===== config.mk =====
export PLATFORM = asap7
export DESIGN_NAME = uart_tx_ext
export DESIGN_NICKNAME = d
export VERILOG_FILES = /design/src/rtl/uart_tx_ext.sv
export SDC_FILE = /design/constraint.sdc
export NUM_CORES = 1
export LEC_CHECK = 0
export BUFFER_PORTS_ARGS = -buffer_cell BUFx2_ASAP7_75t_R
export CORE_MARGIN = 1
export CORE_UTILIZATION = 36
export CORNER = TC
export CTS_CLUSTER_DIAMETER = 8
export CTS_CLUSTER_SIZE = 20
export DETAILED_ROUTE_END_ITERATION = 16
export HOLD_SLACK_MARGIN = 6.0
export RECOVER_POWER = 50
export SLEW_MARGIN = 0
export SYNTH_ARGS = -nofsm -noshare
export SYNTH_HDL_FRONTEND = slang
export SYNTH_SLANG_ARGS = --single-unit

===== constraint.sdc =====
# times in ps, capacitances in fF
create_clock -name clk -period 1301 [get_ports clk]
set_input_delay 65.05 -clock clk [delete_from_list [all_inputs] [get_ports clk]]
set_output_delay 65.05 -clock clk [all_outputs]
set_load 0.5 [all_outputs]

===== src/rtl/uart_tx_ext.sv =====
// Buffered UART transmitter: show-ahead TX FIFO feeding a frame FSM with 5..9 data bits,
// five parity modes, one/two stop bits, optional CTS gating and break generation.
module uart_tx_ext #(
  parameter int FIFO_DEPTH    = 16,
  parameter int MAX_DATA_BITS = 9,
  parameter int BREAK_BITS    = 13
) (
  input  logic                             clk,
  input  logic                             rst_n,
  input  logic [3:0]                       i_data_bits,
  input  logic [2:0]                       i_parity_mode,
  input  logic                             i_stop_bits,
  input  logic                             i_cts_enable,
  input  logic                             i_cts_n,
  input  logic                             i_break_req,
  input  logic                             i_fifo_wr_en,
  input  logic [MAX_DATA_BITS-1:0]         i_fifo_wr_data,
  input  logic                             i_fifo_clear,
  input  logic                             i_err_clear,
  output logic                             o_fifo_full,
  output logic                             o_fifo_empty,
  output logic [$clog2(FIFO_DEPTH+1)-1:0]  o_fifo_level,
  output logic                             o_overflow_error,
  input  logic                             i_tx_strb,
  output logic                             o_tx_strb_en,
  output logic                             o_busy,
  output logic                             o_tx_done,
  output logic                             o_uart_tx
);

  localparam int AW = $clog2(FIFO_DEPTH);
  localparam int LW = $clog2(FIFO_DEPTH+1);
  localparam int BW = $clog2(BREAK_BITS+1);

  typedef enum logic [2:0] {
    IDLE, START, DATA, PARITY, STOP1, STOP2, BREAK, BREAK_MARK
  } state_t;

  state_t state_reg, state_next;

  logic [MAX_DATA_BITS-1:0] mem [FIFO_DEPTH];
  logic [AW-1:0]            wr_ptr_reg, rd_ptr_reg;
  logic [LW-1:0]            level_reg;
  logic                     overflow_reg;
  logic                     push, pop;
  logic [MAX_DATA_BITS-1:0] head;

  logic [MAX_DATA_BITS-1:0] shift_reg;
  logic [3:0]               bits_reg, cnt_reg;
  logic                     par_en_reg, par_bit_reg, two_stop_reg;
  logic [BW-1:0]            brk_cnt_reg;

  logic                     tx_reg, busy_reg, done_reg;
  logic                     tx_next, busy_next, done_next;

  logic [3:0]               cfg_bits;
  logic [2:0]               cfg_mode;
  logic [MAX_DATA_BITS-1:0] bit_mask;
  logic                     data_xor, cfg_par_bit;

  assign o_fifo_full      = (level_reg == LW'(FIFO_DEPTH));
  assign o_fifo_empty     = (level_reg == '0);
  assign o_fifo_level     = level_reg;
  assign o_overflow_error = overflow_reg;
  assign o_uart_tx        = tx_reg;
  assign o_busy           = busy_reg;
  assign o_tx_strb_en     = busy_reg;
  assign o_tx_done        = done_reg;

  // A clear swallows any same-cycle write, including its overflow.
  assign push = i_fifo_wr_en && !o_fifo_full && !i_fifo_clear;
  assign head = mem[rd_ptr_reg];

  always_ff @(posedge clk) begin
    if (push) mem[wr_ptr_reg] <= i_fifo_wr_data;
  end

  always_ff @(posedge clk or negedge rst_n) begin
    if (!rst_n) begin
      wr_ptr_reg   <= '0;
      rd_ptr_reg   <= '0;
      level_reg    <= '0;
      overflow_reg <= 1'b0;
    end else begin
      if (i_fifo_clear) begin
        wr_ptr_reg <= '0;
        rd_ptr_reg <= '0;
        level_reg  <= '0;
      end else begin
        if (push) wr_ptr_reg <= wr_ptr_reg + AW'(1);
        if (pop)  rd_ptr_reg <= rd_ptr_reg + AW'(1);
        level_reg <= level_reg + LW'(push) - LW'(pop);
      end
      if (i_fifo_wr_en && o_fifo_full && !i_fifo_clear) overflow_reg <= 1'b1;
      else if (i_err_clear)                              overflow_reg <= 1'b0;
    end
  end

  assign cfg_bits = (i_data_bits < 4'd5) ? 4'd5 :
                    (i_data_bits > 4'(MAX_DATA_BITS)) ? 4'(MAX_DATA_BITS) : i_data_bits;
  assign cfg_mode = (i_parity_mode > 3'd4) ? 3'd0 : i_parity_mode;

  genvar gi;
  generate
    for (gi = 0; gi < MAX_DATA_BITS; gi++) begin : g_mask
      assign bit_mask[gi] = (cfg_bits > 4'(gi));
    end
  endgenerate

  assign data_xor = ^(head & bit_mask);

  always_comb begin
    cfg_par_bit = 1'b0;
    case (cfg_mode)
      3'd1:    cfg_par_bit = data_xor;
      3'd2:    cfg_par_bit = ~data_xor;
      3'd3:    cfg_par_bit = 1'b1;
      default: cfg_par_bit = 1'b0;
    endcase
  end

  always_ff @(posedge clk or negedge rst_n) begin
    if (!rst_n) begin
      state_reg    <= IDLE;
      shift_reg    <= '0;
      bits_reg     <= 4'd5;
      cnt_reg      <= '0;
      par_en_reg   <= 1'b0;
      par_bit_reg  <= 1'b0;
      two_stop_reg <= 1'b0;
      brk_cnt_reg  <= '0;
    end else begin
      state_reg <= state_next;
      if (pop) begin
        shift_reg    <= head;
        bits_reg     <= cfg_bits;
        cnt_reg      <= '0;
        par_en_reg   <= (cfg_mode != 3'd0);
        par_bit_reg  <= cfg_par_bit;
        two_stop_reg <= i_stop_bits;
      end else if (state_reg == DATA && i_tx_strb) begin
        shift_reg <= shift_reg >> 1;
        cnt_reg   <= cnt_reg + 4'd1;
      end
      if (state_reg == IDLE)                     brk_cnt_reg <= '0;
      else if (state_reg == BREAK && i_tx_strb)  brk_cnt_reg <= brk_cnt_reg + BW'(1);
    end
  end

  always_comb begin
    state_next = state_reg;
    pop        = 1'b0;
    case (state_reg)
      IDLE: begin
        if (i_break_req) begin
          state_next = BREAK;
        end else if (!o_fifo_empty && (!i_cts_enable || !i_cts_n)) begin
          pop        = 1'b1;
          state_next = START;
        end
      end
      START:  if (i_tx_strb) state_next = DATA;
      DATA: begin
        if (i_tx_strb && cnt_reg == bits_reg - 4'd1)
          state_next = par_en_reg ? PARITY : STOP1;
      end
      PARITY: if (i_tx_strb) state_next = STOP1;
      STOP1:  if (i_tx_strb) state_next = two_stop_reg ? STOP2 : IDLE;
      STOP2:  if (i_tx_strb) state_next = IDLE;
      BREAK: begin
        if (i_tx_strb && brk_cnt_reg == BW'(BREAK_BITS-1)) state_next = BREAK_MARK;
      end
      BREAK_MARK: if (i_tx_strb) state_next = IDLE;
      default: state_next = IDLE;
    endcase
  end

  always_comb begin
    tx_next   = 1'b1;
    busy_next = (state_reg != IDLE);
    done_next = i_tx_strb && ((state_reg == STOP1 && !two_stop_reg) || state_reg == STOP2);
    case (state_reg)
      START:   tx_next = 1'b0;
      DATA:    tx_next = shift_reg[0];
      PARITY:  tx_next = par_bit_reg;
      BREAK:   tx_next = 1'b0;
      default: tx_next = 1'b1;
    endcase
  end

  // The line therefore shows each bit for exactly the strobe period its state occupied.
  always_ff @(posedge clk or negedge rst_n) begin
    if (!rst_n) begin
      tx_reg   <= 1'b1;
      busy_reg <= 1'b0;
      done_reg <= 1'b0;
    end else begin
      tx_reg   <= tx_next;
      busy_reg <= busy_next;
      done_reg <= done_next;
    end
  end

endmodule


---- Yosys cells after proc, flatten, opt, wreduce, memory -nomap -nowiden ----
Memory sizes are Yosys's and may differ from the RTL's.
Index checks and enable logic that the tools add are counted.
storage, ports and cells
  memories ................................ 1
  RAM bits ................................ 144
  logic and storage cells ................. 123
  bits in registers ....................... 44
memories
  memory  words  bits a word  read ports  clocked after Yosys merged registers in  wr ports  line  RTL
  mem     16     9            1           0                                        1         41    logic [MAX_DATA_BITS-1:0] mem [FIFO_DEPTH];
operators by class
  bitwise operators ....................... 2
  $add $sub $neg .......................... 7
  equality and inequality tests ........... 20
  $lt $le $gt $ge ......................... 12
  reductions and logical operators ........ 32
  multiplexer cells ....................... 34
operator list
  kind                 number
  $mux 4               10
  $mux 3               11
  $pmux 3 s7           1
  $mux 9               2
  $add 4x1->4 const B  4
  $gt 4x3->1 const B   4
  $eq 3x2->1 const B   4
  $eq 3x3->1 const B   4
  $logic_and 1x1->1    11
  $reduce_bool 2->1    5
  $and 9x9->9          1
  $reduce_xor 9->1     1
  $gt 4x1->1 const B   2
  $gt 4x2->1 const B   2
  $gt 4x4->1 const B   2
  $mux 1               7
  $reduce_and 7->1     1
  $eq 3x1->1 const B   2
  $logic_not 1->1      6
  $ne 2x1->1 const B   3
  $ne 2x2->1 const B   3
  $pmux 1 s3           2
  $reduce_bool 3->1    2
  $add 5x1->5          1
  other kinds (14)     16

---- Longest topological paths before layout ----
Gate-level depths: netlist of run 1.
  depth after elaboration ................. 8
  gate-level depth with buffers ........... 14

---- Worst setup path after synthesis of run 1 ----
OpenSTA, ideal clock, no wires.
  path type ............................... reg2reg
  from .................................... reg state_reg[0]
  to ...................................... reg level_reg[4] (netlist: o_fifo_level[4])
  clock period less this slack ............ 443.1 ps
  cell stages (with the launch flop) ...... 15
  arrival ................................. 435.1 ps
  path slack .............................. 857.9 ps
  setup time .............................. 8.0 ps
  data required time ...................... 1293.0 ps
  cell sequence ........................... DFFASRHQNx1 BUFx2 INVx1 OR2x2 BUFx2 NOR2x1 NAND2x1 BUFx2 XNOR2x2 OR2x2 FAx1 AND2x2 AO32x1 XNOR2x2 AND2x2
between the ends
  cells in the longest elaborated chain, start to end .. 4
ends and longest elaborated chain
  item                    line  RTL
  from (decl)             39    state_t state_reg, state_next;
  from (signal assigned)  133   state_reg <= state_next;
  $logic_not 3->1         153   case (state_reg)
  $mux 1                  153
  $sub 5x1->5             92    level_reg <= level_reg + LW'(push) - LW'(pop);
  $mux 5                  85    if (i_fifo_clear) begin
  to (signal assigned)    92
  to (decl)               43    logic [LW-1:0] level_reg;
No other way between the ends.
A chain may end at the register's enable or synchronous reset.

---- Final worst setup path of run 1 ----
  from .................................... reg rd_ptr_reg[1]
  to ...................................... reg par_bit_reg
between the ends
  cells in the longest elaborated chain, start to end .. 5
ends and longest elaborated chain
  item                    line  RTL
  from (decl)             42    logic [AW-1:0] wr_ptr_reg, rd_ptr_reg;
  from (signal assigned)  91    if (pop) rd_ptr_reg <= rd_ptr_reg + AW'(1);
  $mem_v2 16x9 (*)        -
  $and 9x9->9 (*)         110   assign data_xor = ^(head & bit_mask);
  $reduce_xor 9->1 (*)    110
  $not 1->1               116   3'd2: cfg_par_bit = ~data_xor;
  $pmux 1 s3 (*)          114   case (cfg_mode)
  to (signal assigned)    139   par_bit_reg <= cfg_par_bit;
  to (decl)               50    logic par_en_reg, par_bit_reg, two_stop_reg;
Mark *: on every way between the ends. The rest lies on a longest branch, timed or not.

==> impl_results.md, run 1 <==
- Seq cells post-synth: 188
- Nature of the critical path endpoint: register
- Cell Area, Placed: approximately 140 sq um
- Total Routed Length: ~2700 um
- Hold Startpoint: i_fifo_clear
- Root Driver: BUFx4
- Top post-synthesis cells by area: DFFHQNx1 31%, DFFASRHQNx1 12%, AO21x1 11%
- Hold_ws: 10.7 ps
- CP required: 1368 ps
- Outcome: completed
- Peak supply drop: 971 uV
- Worst r2r path cells: 12
- Via count: 8827
- Multi-input logic area: roughly 65 sq um
- DR WL/cell: 2.21 um
- Synthesis-to-finish area growth: 7.34%
- Slew HR: 35.1%
- Clk slew on worst S/H paths: 19 ps
- First-pass GRT wire length: 4170 um
- Die area: 457 sq um
- Max reg flops: 144
- Clock period minus worst slack: 508 ps
- Gr usage total: 7.32%
- Kind of critical path: reg2reg
- FFs w/ async S/R, synth: 23.4%
- Post-synth top flop: DFFHQNx1
- RSZ-0062 raised after global routing: no
- Synth area leader: DFFHQNx1
- Port bufs: 37
- Crit path DAT: 575 ps
- Clock skew: 6.97 ps
- Worst slew pin tran: between 200 and 250 ps
- Global route overflow: 0
- 1st-pass router iterations: 4
- Power Density: around 4000 nW/um^2
- DRC viols: 0
- Utilization after layout: 39.1%
- Clk buf depth: 2
- Mapped Avg Cell Area: 0.129 sq um
- Post-synthesis cell type count: 35
- MaxCap Viol Count: 0
- Post-layout worst setup margin: roughly 800 ps
- Synthesized area: between 100 and 150 sq um
- Leakage: 122 nW
- Max Slew Vio Count: 0
- Fillcell total: 1783
- Top Ports: 38
- Initial DRC count: 294
- Maximum achievable frequency: about 2000 MHz
- R2R Setup Slk: 793 ps
- Dpl hpwl: 1760 um
- Clk sinks: 188
- Share of cells above drive strength 1: 22.7%
- Hold Path Depth: 3
- Final Hold Fails: 0
- Total CTS buffers: 17
- Worst hold path type: in2reg
- Die Y-Extent: about 21 um
- Worst reg2reg path startpoint: rd_ptr_reg[1]$_DFFE_PN0P_
- Number of setup violations in the final report: 0
- Synth Instances: between 1000 and 1500
- Fin Setup TNS: 0 ps
- Cell Rows: approximately 70
- DP Worst Slack: roughly 830 ps
- Worst-Skew Late Latency: about 89 ps
- Reg area: between 50 and 60 sq um
- Routed vias/inst: 7.12
- ANT cells: 0
- Vias in the first global route: between 7000 and 8000
- Detail Route Antenna Nets: 0
- Initial core utilization: between 30 and 40%
- Fin nets: 1112
- YS warnings: 1
- Pin count of the biggest net entering global routing: 121
- CP max FO: 67
- Seq/Total Area, Yosys: 43.5%
- TritonCTS clock tree: done
- Design area: 145 sq um
- Hold Path End: rd_ptr_reg[1]$_DFFE_PN0P_
- H-Tree Depth: 4
- Top-area cell type share of the netlist area: 31.1%
- Type of origin of the critical path: register
- Die Span X: 21.4 um
- Placer Congestion: 0.575
- Final Cycle Share: 39.1%
- R2R Path End: par_bit_reg$_DFFE_PN0P_
- Core Area: between 300 and 400 sq um
[power breakdown]
part	internal [mW]	total, mW	switching [mW]
clock network	0.0633	0.136	0.0730
registers	0.221	0.252	0.0308
logic	0.111	0.199	0.0884
total	0.395	0.587	0.192
[routing by layer]
metal / up-vias / GRT usage [%] / wire length [um]
M1: 3506 / - / -
M5: 0 / 1.88 / 62
M7: - / 0 / 0
M2: 4901 / 18.0 / 1190
M6: 0 / 0 / 0
M3: 383 / 14.2 / 1300
M4: 37 / 1.63 / 189
[kinds of logic (layout without fill, tap and decap cells)]
logic type               after synthesis  in the layout  synth area share (%)
AND/OR/NAND/NOR                      346            346                  22.6
AO/OA/AOI/OAI                        301            301                  22.7
buffers and inverters                191            196                  8.40
flip-flops                           188            188                  43.5
XOR/XNOR                              21             21                  2.55
adder cells (fa/ha/maj)                2              2                 0.248
other                                  1             44                0.0324
[area by class of cell]
| cell class | count | share of cell area [%] |
|---|---|---|
| clock buffers | 19 | 2.45 |
| clock inverters | 13 | 1.87 |
| inverters | 119 | 3.61 |
| multi-input cells | 670 | 44.8 |
| flip-flops and latches | 188 | 40.5 |
| well taps | 142 | 2.86 |
| tie cells | 44 | 1.33 |
| repair buffers | 45 | 2.58 |
[stage by stage]
step	total power, mW	std cells
floorplan	0.434	1093
global placement	0.455	1203
detailed placement	0.456	1203
CTS	0.590	1239
global route	0.607	1240
finish	0.587	1240
[worst max path at each step]
stage	from	end	slack [ps]	cells after the start
3_3_place_gp	rd_ptr_reg[1]$_DFFE_PN0P_	par_bit_reg$_DFFE_PN0P_	833	12
5_1_grt	state_reg[0]$_DFFE_PN0P_	o_fifo_level[4]$_DFF_PN0_	780	11
6_report	rd_ptr_reg[1]$_DFFE_PN0P_	par_bit_reg$_DFFE_PN0P_	793	12
3_5_place_dp	rd_ptr_reg[1]$_DFFE_PN0P_	par_bit_reg$_DFFE_PN0P_	831	12
2_1_floorplan	state_reg[0]$_DFFE_PN0P_	o_fifo_level[4]$_DFF_PN0_	858	14
4_1_cts	rd_ptr_reg[1]$_DFFE_PN0P_	par_bit_reg$_DFFE_PN0P_	824	12
[synthesized netlist by cell type, types with 13 or more instances]
cell         count
NOR2x1         147
AND2x2          32
OR3x1           22
XNOR2x2         14
INVx1          117
BUFx2           59
NAND2x1         96
OA211x2         85
DFFHQNx1       144
OA33x2          13
AND3x1          26
DFFASRHQNx1     44
AO21x1         166
[placed cells by master (no fill, tap or decap), types with 2 or more instances in the layout]
cell / count
INVx2: 2
AND2x2: 32
CKINVDCx8: 2
DFFHQNx1: 144
TIEHIx1: 44
NOR2x1: 147
AO21x1: 166
INVx5: 3
XOR2x2: 2
XNOR2x2: 14
BUFx10: 16
OA211x2: 85
AND4x1: 7
BUFx2: 43
XNOR2x1: 5
OR2x2: 8
CKINVDCx6p67: 2
NAND2x1: 96
AOI21x1: 5
INVx1: 117
CKINVDCx5p33: 2
OAI21x1: 9
OA22x2: 2
OR3x1: 22
AND3x1: 26
DFFASRHQNx1: 44
OA21x2: 12
INVx6: 3
OA33x2: 13
AND5x1: 3
AO22x1: 5
OR4x1: 5
AO32x1: 2
[worst max-delay path, stage by stage, from the launching register on]
cell and delay (ps):
DFFASRHQNx1 61, BUFx6f 35, BUFx24 56, OA211x2 65, OR3x1 29, OA211x2 41, XNOR2x1 19, XNOR2x1 27
XNOR2x1 27, XNOR2x1 28, NAND2x1 14, OAI21x1 9, AO22x2 22
[repair_timing]
item                      4_1_cts  5_1_grt
hold buffers                    4        0
resized for setup               0        0
hold endpoints to repair        3        0
setup buffers                   0        0
(Power assumes the default switching activity.)
==> inputs of run 2 (changes only) <==
--- a/config.mk
+++ b/config.mk
@@ -5,6 +5,7 @@
 export SDC_FILE = /design/constraint.sdc
 export NUM_CORES = 1
 export LEC_CHECK = 0
+export ABC_AREA = 1
 export BUFFER_PORTS_ARGS = -buffer_cell BUFx2_ASAP7_75t_R
 export CORE_MARGIN = 1
 export CORE_UTILIZATION = 36
==> constraint.sdc (replaced) <==
# times in ps, capacitances in fF
create_clock -name clk -period 510 [get_ports clk]
set_input_delay 25.5 -clock clk [delete_from_list [all_inputs] [get_ports clk]]
set_output_delay 25.5 -clock clk [all_outputs]
set_load 0.5 [all_outputs]
==> run 2 against run 1 <==
  * Largest cell class unchanged
  * Wire length up 16%
  * Register-to-register slack got worse by 770 ps
  * Die area is 9.6% higher
  * Critical path type unchanged
  * Cell count increased by 16%
  * Clock-buffer cell count rose by 3
  * Clock skew fell by 0.14 ps
  * Sequential share of layout area down 4.7 points
  * Setup slack worse by 770 ps
  * Core utilization grew 0.74 points
==> impl_results.md, run 2 <==
- Outcome: completed
- Vias in the first global route: 9072
- Top-area cell type share of the netlist area: between 20% and 30%
- Clk slew on worst S/H paths: 20 ps
- Switching part of the total: 36.1%
- Utilization after layout: 39.9%
- Initial DRC count: 196
- Design area: 164 sq um
- Postcts setup bufs: 0
- Synthesized area: roughly 150 sq um
- Synth Instances: 1156
- DRC viols: 0
- Post-synth top cells: 208 x NAND2x1, 144 x DFFHQNx1, 129 x OA21x2, 110 x INVx1, 100 x AOI21x1
- Largest stage delay on the critical path: 78 ps
- Initial core utilization: a little over a third
- Seq/Total Area, Yosys: 39.3%
- Most common cell after layout, fill and taps aside: NAND2x1
- Worst-Skew Late Latency: about 90 ps
- Die Y-Extent: 22.4 um
- Max Slew Vio Count: 0
- Power Density: 10300 nW/um^2
- Clock Power Share: 24.4%
- Nature of the critical path endpoint: register
- Hold_ws: ~11 ps
- Mapped Avg Cell Area: between 0.1 and 0.15 sq um
- TritonCTS clock tree: done
- Crit path cell chain: BUFx10, AND2x4, INVx1, AOI21x1, AOI21x1, NAND2x1, NAND2x2, XNOR2x2, NAND2x1, AOI21x1, OAI21x1, AOI22x1, BUFx2, OAI21x1, BUFx2, BUFx2
- Synth area leader: DFFHQNx1
- Gr usage total: 7.80%
- CP required: 580 ps
- Fin nets: 1297
- Final Cycle Share: 95.1%
- Total Routed Length: 3190 um
- Most frequent cells in the layout: 211 x NAND2x1, 144 x DFFHQNx1, 129 x OA21x2
- Type of origin of the critical path: register
- Global route overflow: 0
- Internal power: 1.07 mW
- Detail Route Antenna Nets: 0
- Pin count of the biggest net entering global routing: 86
- DR WL/cell: 2.22 um
- Logic pwr share: 38.9%
- RSZ-0062 raised after global routing: no
- Max reg flops: 144
- ANT cells: 0
- Via count: 10100
- MaxCap Viol Count: 0
- FFs w/ async S/R, synth: 23.4%
- Worst hold path type: in2reg
- Top-count cell post-synth: NAND2x1
- Clk buf depth: 2
- Leakage: 148 nW
- Cell Area, Placed: 152 sq um
- Maximum achievable frequency: just over 2000 MHz
- Top post-synthesis cells by area: DFFHQNx1 28%, NAND2x1 12%, DFFASRHQNx1 11%
- Seq pwr share: 36.7%
- H-Tree Depth: 4
- Slowest stage cell, crit path: DFFASRHQNx1
- Routed vias/inst: 7.06
- Top Ports: 38
- Seq cells post-synth: 188
- Crit path DAT: 555 ps
- Port bufs: 37
- YS warnings: 1
- Kind of cell adding the most delay to the critical path: buffers and inverters
- Number of setup violations in the final report: 0
- Share of cells above drive strength 1: 26.3%
- Total CTS buffers: 17
- Die Span X: 22.4 um
- Clock period minus worst slack: 485 ps
- Peak supply drop: 3130 uV
- Die area: 500 sq um
- Worst slew pin tran: 210 ps
- 1st-pass router iterations: 4
- Core Area: 411 sq um
- Slew HR: around a third
- WP buf/inv: 5
- Fillcell total: 2048
- Post-synthesis cell type count: 39
- Cell Rows: 75
- Kind of critical path: reg2reg
- Post-synth top flop: DFFHQNx1
- First-pass GRT wire length: 4920 um
- CP max FO: 85
- Placer Congestion: 0.575
- Sw Pwr: 607 uW
- Root Driver: BUFx4
- Synthesis-to-finish area growth: 9.70%
- Final Hold Fails: 0
- Clk sinks: 188
- Fin Setup TNS: 0 ps
- Dpl hpwl: 2010 um
- Clock skew: 6.83 ps
-- run 2: cell count changes after synthesis, sizes merged, moves of 17 or more --
cell   previous run  this run
NOR2            147        47
OAI21             9        42
AO21            166        94
OA211            85         4
NAND2            96       220
OA21             12       129
AND2             32        15
AND3             26        80
AOI21             5       100
-- run 2: worst paths after layout --
kind                                           start                   endpoint  slack (ps)  cells after the start
hold / removal                        i_data_bits[3]    bits_reg[3]$_DFFE_PN0P_          11                      6
setup reg to reg           rd_ptr_reg[0]$_DFFE_PN0P_    par_bit_reg$_DFFE_PN0P_          25                     16
setup / recovery           rd_ptr_reg[0]$_DFFE_PN0P_    par_bit_reg$_DFFE_PN0P_          25                     16
hold reg to reg             shift_reg[8]$_DFFE_PN0P_   shift_reg[8]$_DFFE_PN0P_          55                      1
min in group asynchronous                      rst_n    bits_reg[2]$_DFFE_PN1P_          25                      7
max in group asynchronous                      rst_n  o_fifo_level[3]$_DFF_PN0_         393                      7
-- run 2: metrics by stage --
| stage | std cells | worst slack, ps | power (mW) |
|---|---|---|---|
| after floorplan | 1199 | 118 | 1.21 |
| after global placement | 1324 | 84.8 | 1.26 |
| after detailed placement | 1324 | 79.3 | 1.26 |
| after CTS | 1429 | 34.7 | 1.69 |
| after global routing | 1433 | 5.62 | 1.74 |
| final | 1433 | 24.9 | 1.68 |
-- run 2: cells by family (layout without fill, tap and decap cells) --
| family | after synthesis | after routing | share of synthesized area [%] |
|---|---|---|---|
| AO/OA/AOI/OAI | 385 | 385 | 27.2 |
| XOR/XNOR | 15 | 15 | 1.65 |
| adder cells (fa/ha/maj) | 1 | 1 | 0.137 |
| buffers and inverters | 193 | 277 | 8.99 |
| flip-flops | 188 | 188 | 39.3 |
| other | 1 | 44 | 0.0293 |
| AND/OR/NAND/NOR | 373 | 373 | 22.7 |
-- run 2: routing by layer --
metal | track usage [%] | part of all wire [%] | vias up | wire length (um)
M7 | 0 | 0 | - | 0
M6 | 0 | 0 | 0 | 0
M5 | 1.40 | 1.6 | 0 | 51
M4 | 1.98 | 6.7 | 47 | 213
M3 | 15.7 | 49 | 402 | 1560
M2 | 18.9 | 43 | 5702 | 1360
M1 | - | - | 3962 | -
-- run 2: area by class of cell --
type | instances | area, sq um | area share (%)
sequential | 188 | 58.7 | 35.8
tap | 150 | 4.37 | 2.67
inverter | 117 | 5.32 | 3.25
clock inverter | 10 | 2.13 | 1.30
multi-input combinational | 774 | 76.7 | 46.8
clock buffer | 22 | 5.00 | 3.05
timing repair buffer | 128 | 9.70 | 5.92
tie | 44 | 1.92 | 1.17
-- run 2: worst reg2reg max path: cells and delay by family, from the launching register on --
kind,cells,stage delay [ps]
AOI/OAI and AO/OA,6,84
xor gates and xnor gates,1,46
buffers and inverters,5,125
DFF,1,78
and+or+nand+nor,4,132
-- run 2: power by group through the flow --
stage | sequential (mW) | clock [mW] | combinational (mW)
3_5_place_dp | 0.632 | 0 | 0.631
3_3_place_gp | 0.633 | 0 | 0.626
5_1_grt | 0.622 | 0.426 | 0.688
6_report | 0.617 | 0.409 | 0.653
2_1_floorplan | 0.621 | 0 | 0.590
4_1_cts | 0.618 | 0.413 | 0.656
-- run 2: timing repair --
item / CTS / global route
hold endpoints to repair: 218 / 11
resized for setup: 0 / 1
setup endpoints to repair: 0 / 1
hold buffers: 73 / 4
==> inputs of run 3 (changes only) <==
--- a/config.mk
+++ b/config.mk
@@ -7,6 +7,8 @@
 export LEC_CHECK = 0
 export ABC_AREA = 1
 export BUFFER_PORTS_ARGS = -buffer_cell BUFx2_ASAP7_75t_R
+export CELL_PAD_IN_SITES_DETAIL_PLACEMENT = 1
+export CELL_PAD_IN_SITES_GLOBAL_PLACEMENT = 1
 export CORE_MARGIN = 1
 export CORE_UTILIZATION = 36
 export CORNER = TC
@@ -14,6 +16,7 @@
 export CTS_CLUSTER_SIZE = 20
 export DETAILED_ROUTE_END_ITERATION = 16
 export HOLD_SLACK_MARGIN = 6.0
+export PLACE_DENSITY_LB_ADDON = 0.1
 export RECOVER_POWER = 50
 export SLEW_MARGIN = 0
 export SYNTH_ARGS = -nofsm -noshare
==> run 3 against run 2 <==
  * Final area down 0.77%
  * Largest power group unchanged
  * Non-clock buffer count up 5
  * Critical path type unchanged
  * Worst hold slack better by 0.60 ps
  * Clock-buffer cell count up 7
  * Clock power down 11%
  * Fmax down 1.0%
==> impl_results.md, run 3 (synthesized netlist as in run 2, its figures left out) <==
- Outcome: completed
- Power Density: approximately 10000 nW/um^2
- Internal power: 1.06 mW
- R2R Setup Slk: ~20 ps
- Fillcell total: 2526
- Share of cells above drive strength 1: between 20% and 30%
- Clock Power Share: roughly 22%
- M4 WL: 119 um
- Switching part of the total: 35.8%
- Core Area: approximately 400 sq um
- Clk sinks: between 150 and 200
- Max Slew Vio Count: 0
- Max reg flops: 144
- 1st-pass router iterations: 4
- Most frequent cells in the layout: 211 x NAND2x1, 144 x DFFHQNx1, 129 x OA21x2
- RSZ-0062 raised after global routing: no
- Top Ports: 38
- Final Hold Fails: 0
- Clk buf depth: 2
- Postcts setup bufs: 0
- Final Cycle Share: a little over nine tenths
- Detail Route Antenna Nets: 0
- Die Span X: 22.4 um
- Fin Setup TNS: 0 ps
- CP max FO: 85
- Total Routed Length: 3640 um
- Clock skew: 6.74 ps
- Worst slew pin tran: 197 ps
- Initial core utilization: 36.3%
- Most common cell after layout, fill and taps aside: NAND2x1
- Pin count of the biggest net entering global routing: 86
- Peak supply drop: around 2500 uV
- Cell Rows: between 70 and 80
- Global route overflow: 0
- Dpl hpwl: 2270 um
- Port bufs: 37
- Worst-Skew Late Latency: 93 ps
- First-pass GRT wire length: 5480 um
- DRC viols: 0
- Reg area: 58.7 sq um
- Type of origin of the critical path: register
- Die area: 500 sq um
- Total CTS buffers: 17
- Initial DRC count: 168
- Die Y-Extent: 22.4 um
- Kind of critical path: reg2reg
- Number of setup violations in the final report: 0
- Synthesis-to-finish area growth: 8.85%
- Routed vias/inst: slightly above 7
- Clk slew on worst S/H paths: 17 ps
- CP required: 583 ps
- Via count: 10100
- DR WL M3: 1770 um
- ANT cells: 0
- Gr usage total: around 9.0%
- Leakage: around 150 nW
- Maximum achievable frequency: 2040 MHz
- Placer Congestion: between 0.5 and 0.6
- TritonCTS clock tree: done
- MaxCap Viol Count: 0
- Seq pwr share: 37.4%
- Cts repair resizes: 0
- Multi-input logic area: 76.8 sq um
- Root Driver: BUFx4
- Fin nets: approximately 1300
- Worst hold path type: in2reg
- Clock period minus worst slack: 490 ps
- Slew HR: about two fifths
- Sw Pwr: just under 600 uW
- Nature of the critical path endpoint: register
- DR WL/cell: 2.53 um
- Post-layout worst setup margin: 19.9 ps
- H-Tree Depth: 4
- Logic pwr share: 40.4%
- DP Worst Slack: 75.8 ps
- Hold_buf cts: 79
- Vias in the first global route: ~9400
- Crit path DAT: 563 ps
- Wire length on M2: 1680 um
## run 3: cell count changes in the layout (fill, tap and decap cells not counted), sizes merged
cell / delta
BUF: +12
CKINVDC: -5
INV: -2
## run 3: layout make-up
cell class | instances | share of cell area, %
clock buffer | 29 | 3.14
multi-input combinational | 774 | 47.2
sequential | 188 | 36.1
clock inverter | 3 | 0.135
inverter | 117 | 3.27
tap | 150 | 2.69
tie | 44 | 1.18
timing repair buffer | 133 | 6.26
## run 3: routing by layer
metal	vias up	share of wire [%]	GRT usage [%]
M7	-	0	0
M6	0	0	0
M2	5850	46	22.1
M4	52	3.3	1.68
M3	262	49	17.7
M5	0	1.9	2.52
M1	3973	-	-
## run 3: final timing paths
| check | to | startpoint | depth (start not counted) |
|---|---|---|---|
| worst max-delay path | par_bit_reg$_DFFE_PN0P_ | rd_ptr_reg[0]$_DFFE_PN0P_ | 14 |
| worst min-delay path | rd_ptr_reg[0]$_DFFE_PN0P_ | i_cts_enable | 5 |
| worst max register to register | par_bit_reg$_DFFE_PN0P_ | rd_ptr_reg[0]$_DFFE_PN0P_ | 14 |
| worst min register to register | shift_reg[8]$_DFFE_PN0P_ | shift_reg[8]$_DFFE_PN0P_ | 1 |
| max in group asynchronous | shift_reg[0]$_DFFE_PN0P_ | rst_n | 7 |
| min in group asynchronous | o_uart_tx$_DFF_PN1_ | rst_n | 7 |
## run 3: critical path: stages (launching register included)
cell         delay [ps]
DFFASRHQNx1          77
BUFx10               46
NAND2x1              46
AOI21x1              18
AOI21x1              21
NAND2x1              20
NAND2x2              30
XNOR2x2              45
NAND2x1              14
AOI21x1              14
OAI21x1              20
AOI22x1              12
BUFx2                24
OAI21x1              12
BUFx2                20
## run 3: stage by stage
stage	util, %	hold slack, ps	area (sq um)	cells	total power, mW
floorplan	-	-1.17	151	1199	1.21
global placement	36.9	53.7	152	1325	1.27
detailed placement	36.9	53.9	152	1325	1.28
CTS	39.6	7.38	163	1436	1.66
global route	39.5	6.14	163	1438	1.71
finish	39.5	11.8	163	1438	1.65
## run 3: power groups by stage
| stage | clock network, mW | logic (mW) | registers [mW] |
|---|---|---|---|
| 2_1_floorplan | 0 | 0.590 | 0.621 |
| 3_3_place_gp | 0 | 0.642 | 0.631 |
| 3_5_place_dp | 0 | 0.646 | 0.630 |
| 4_1_cts | 0.371 | 0.673 | 0.617 |
| 5_1_grt | 0.387 | 0.705 | 0.621 |
| 6_report | 0.365 | 0.666 | 0.616 |
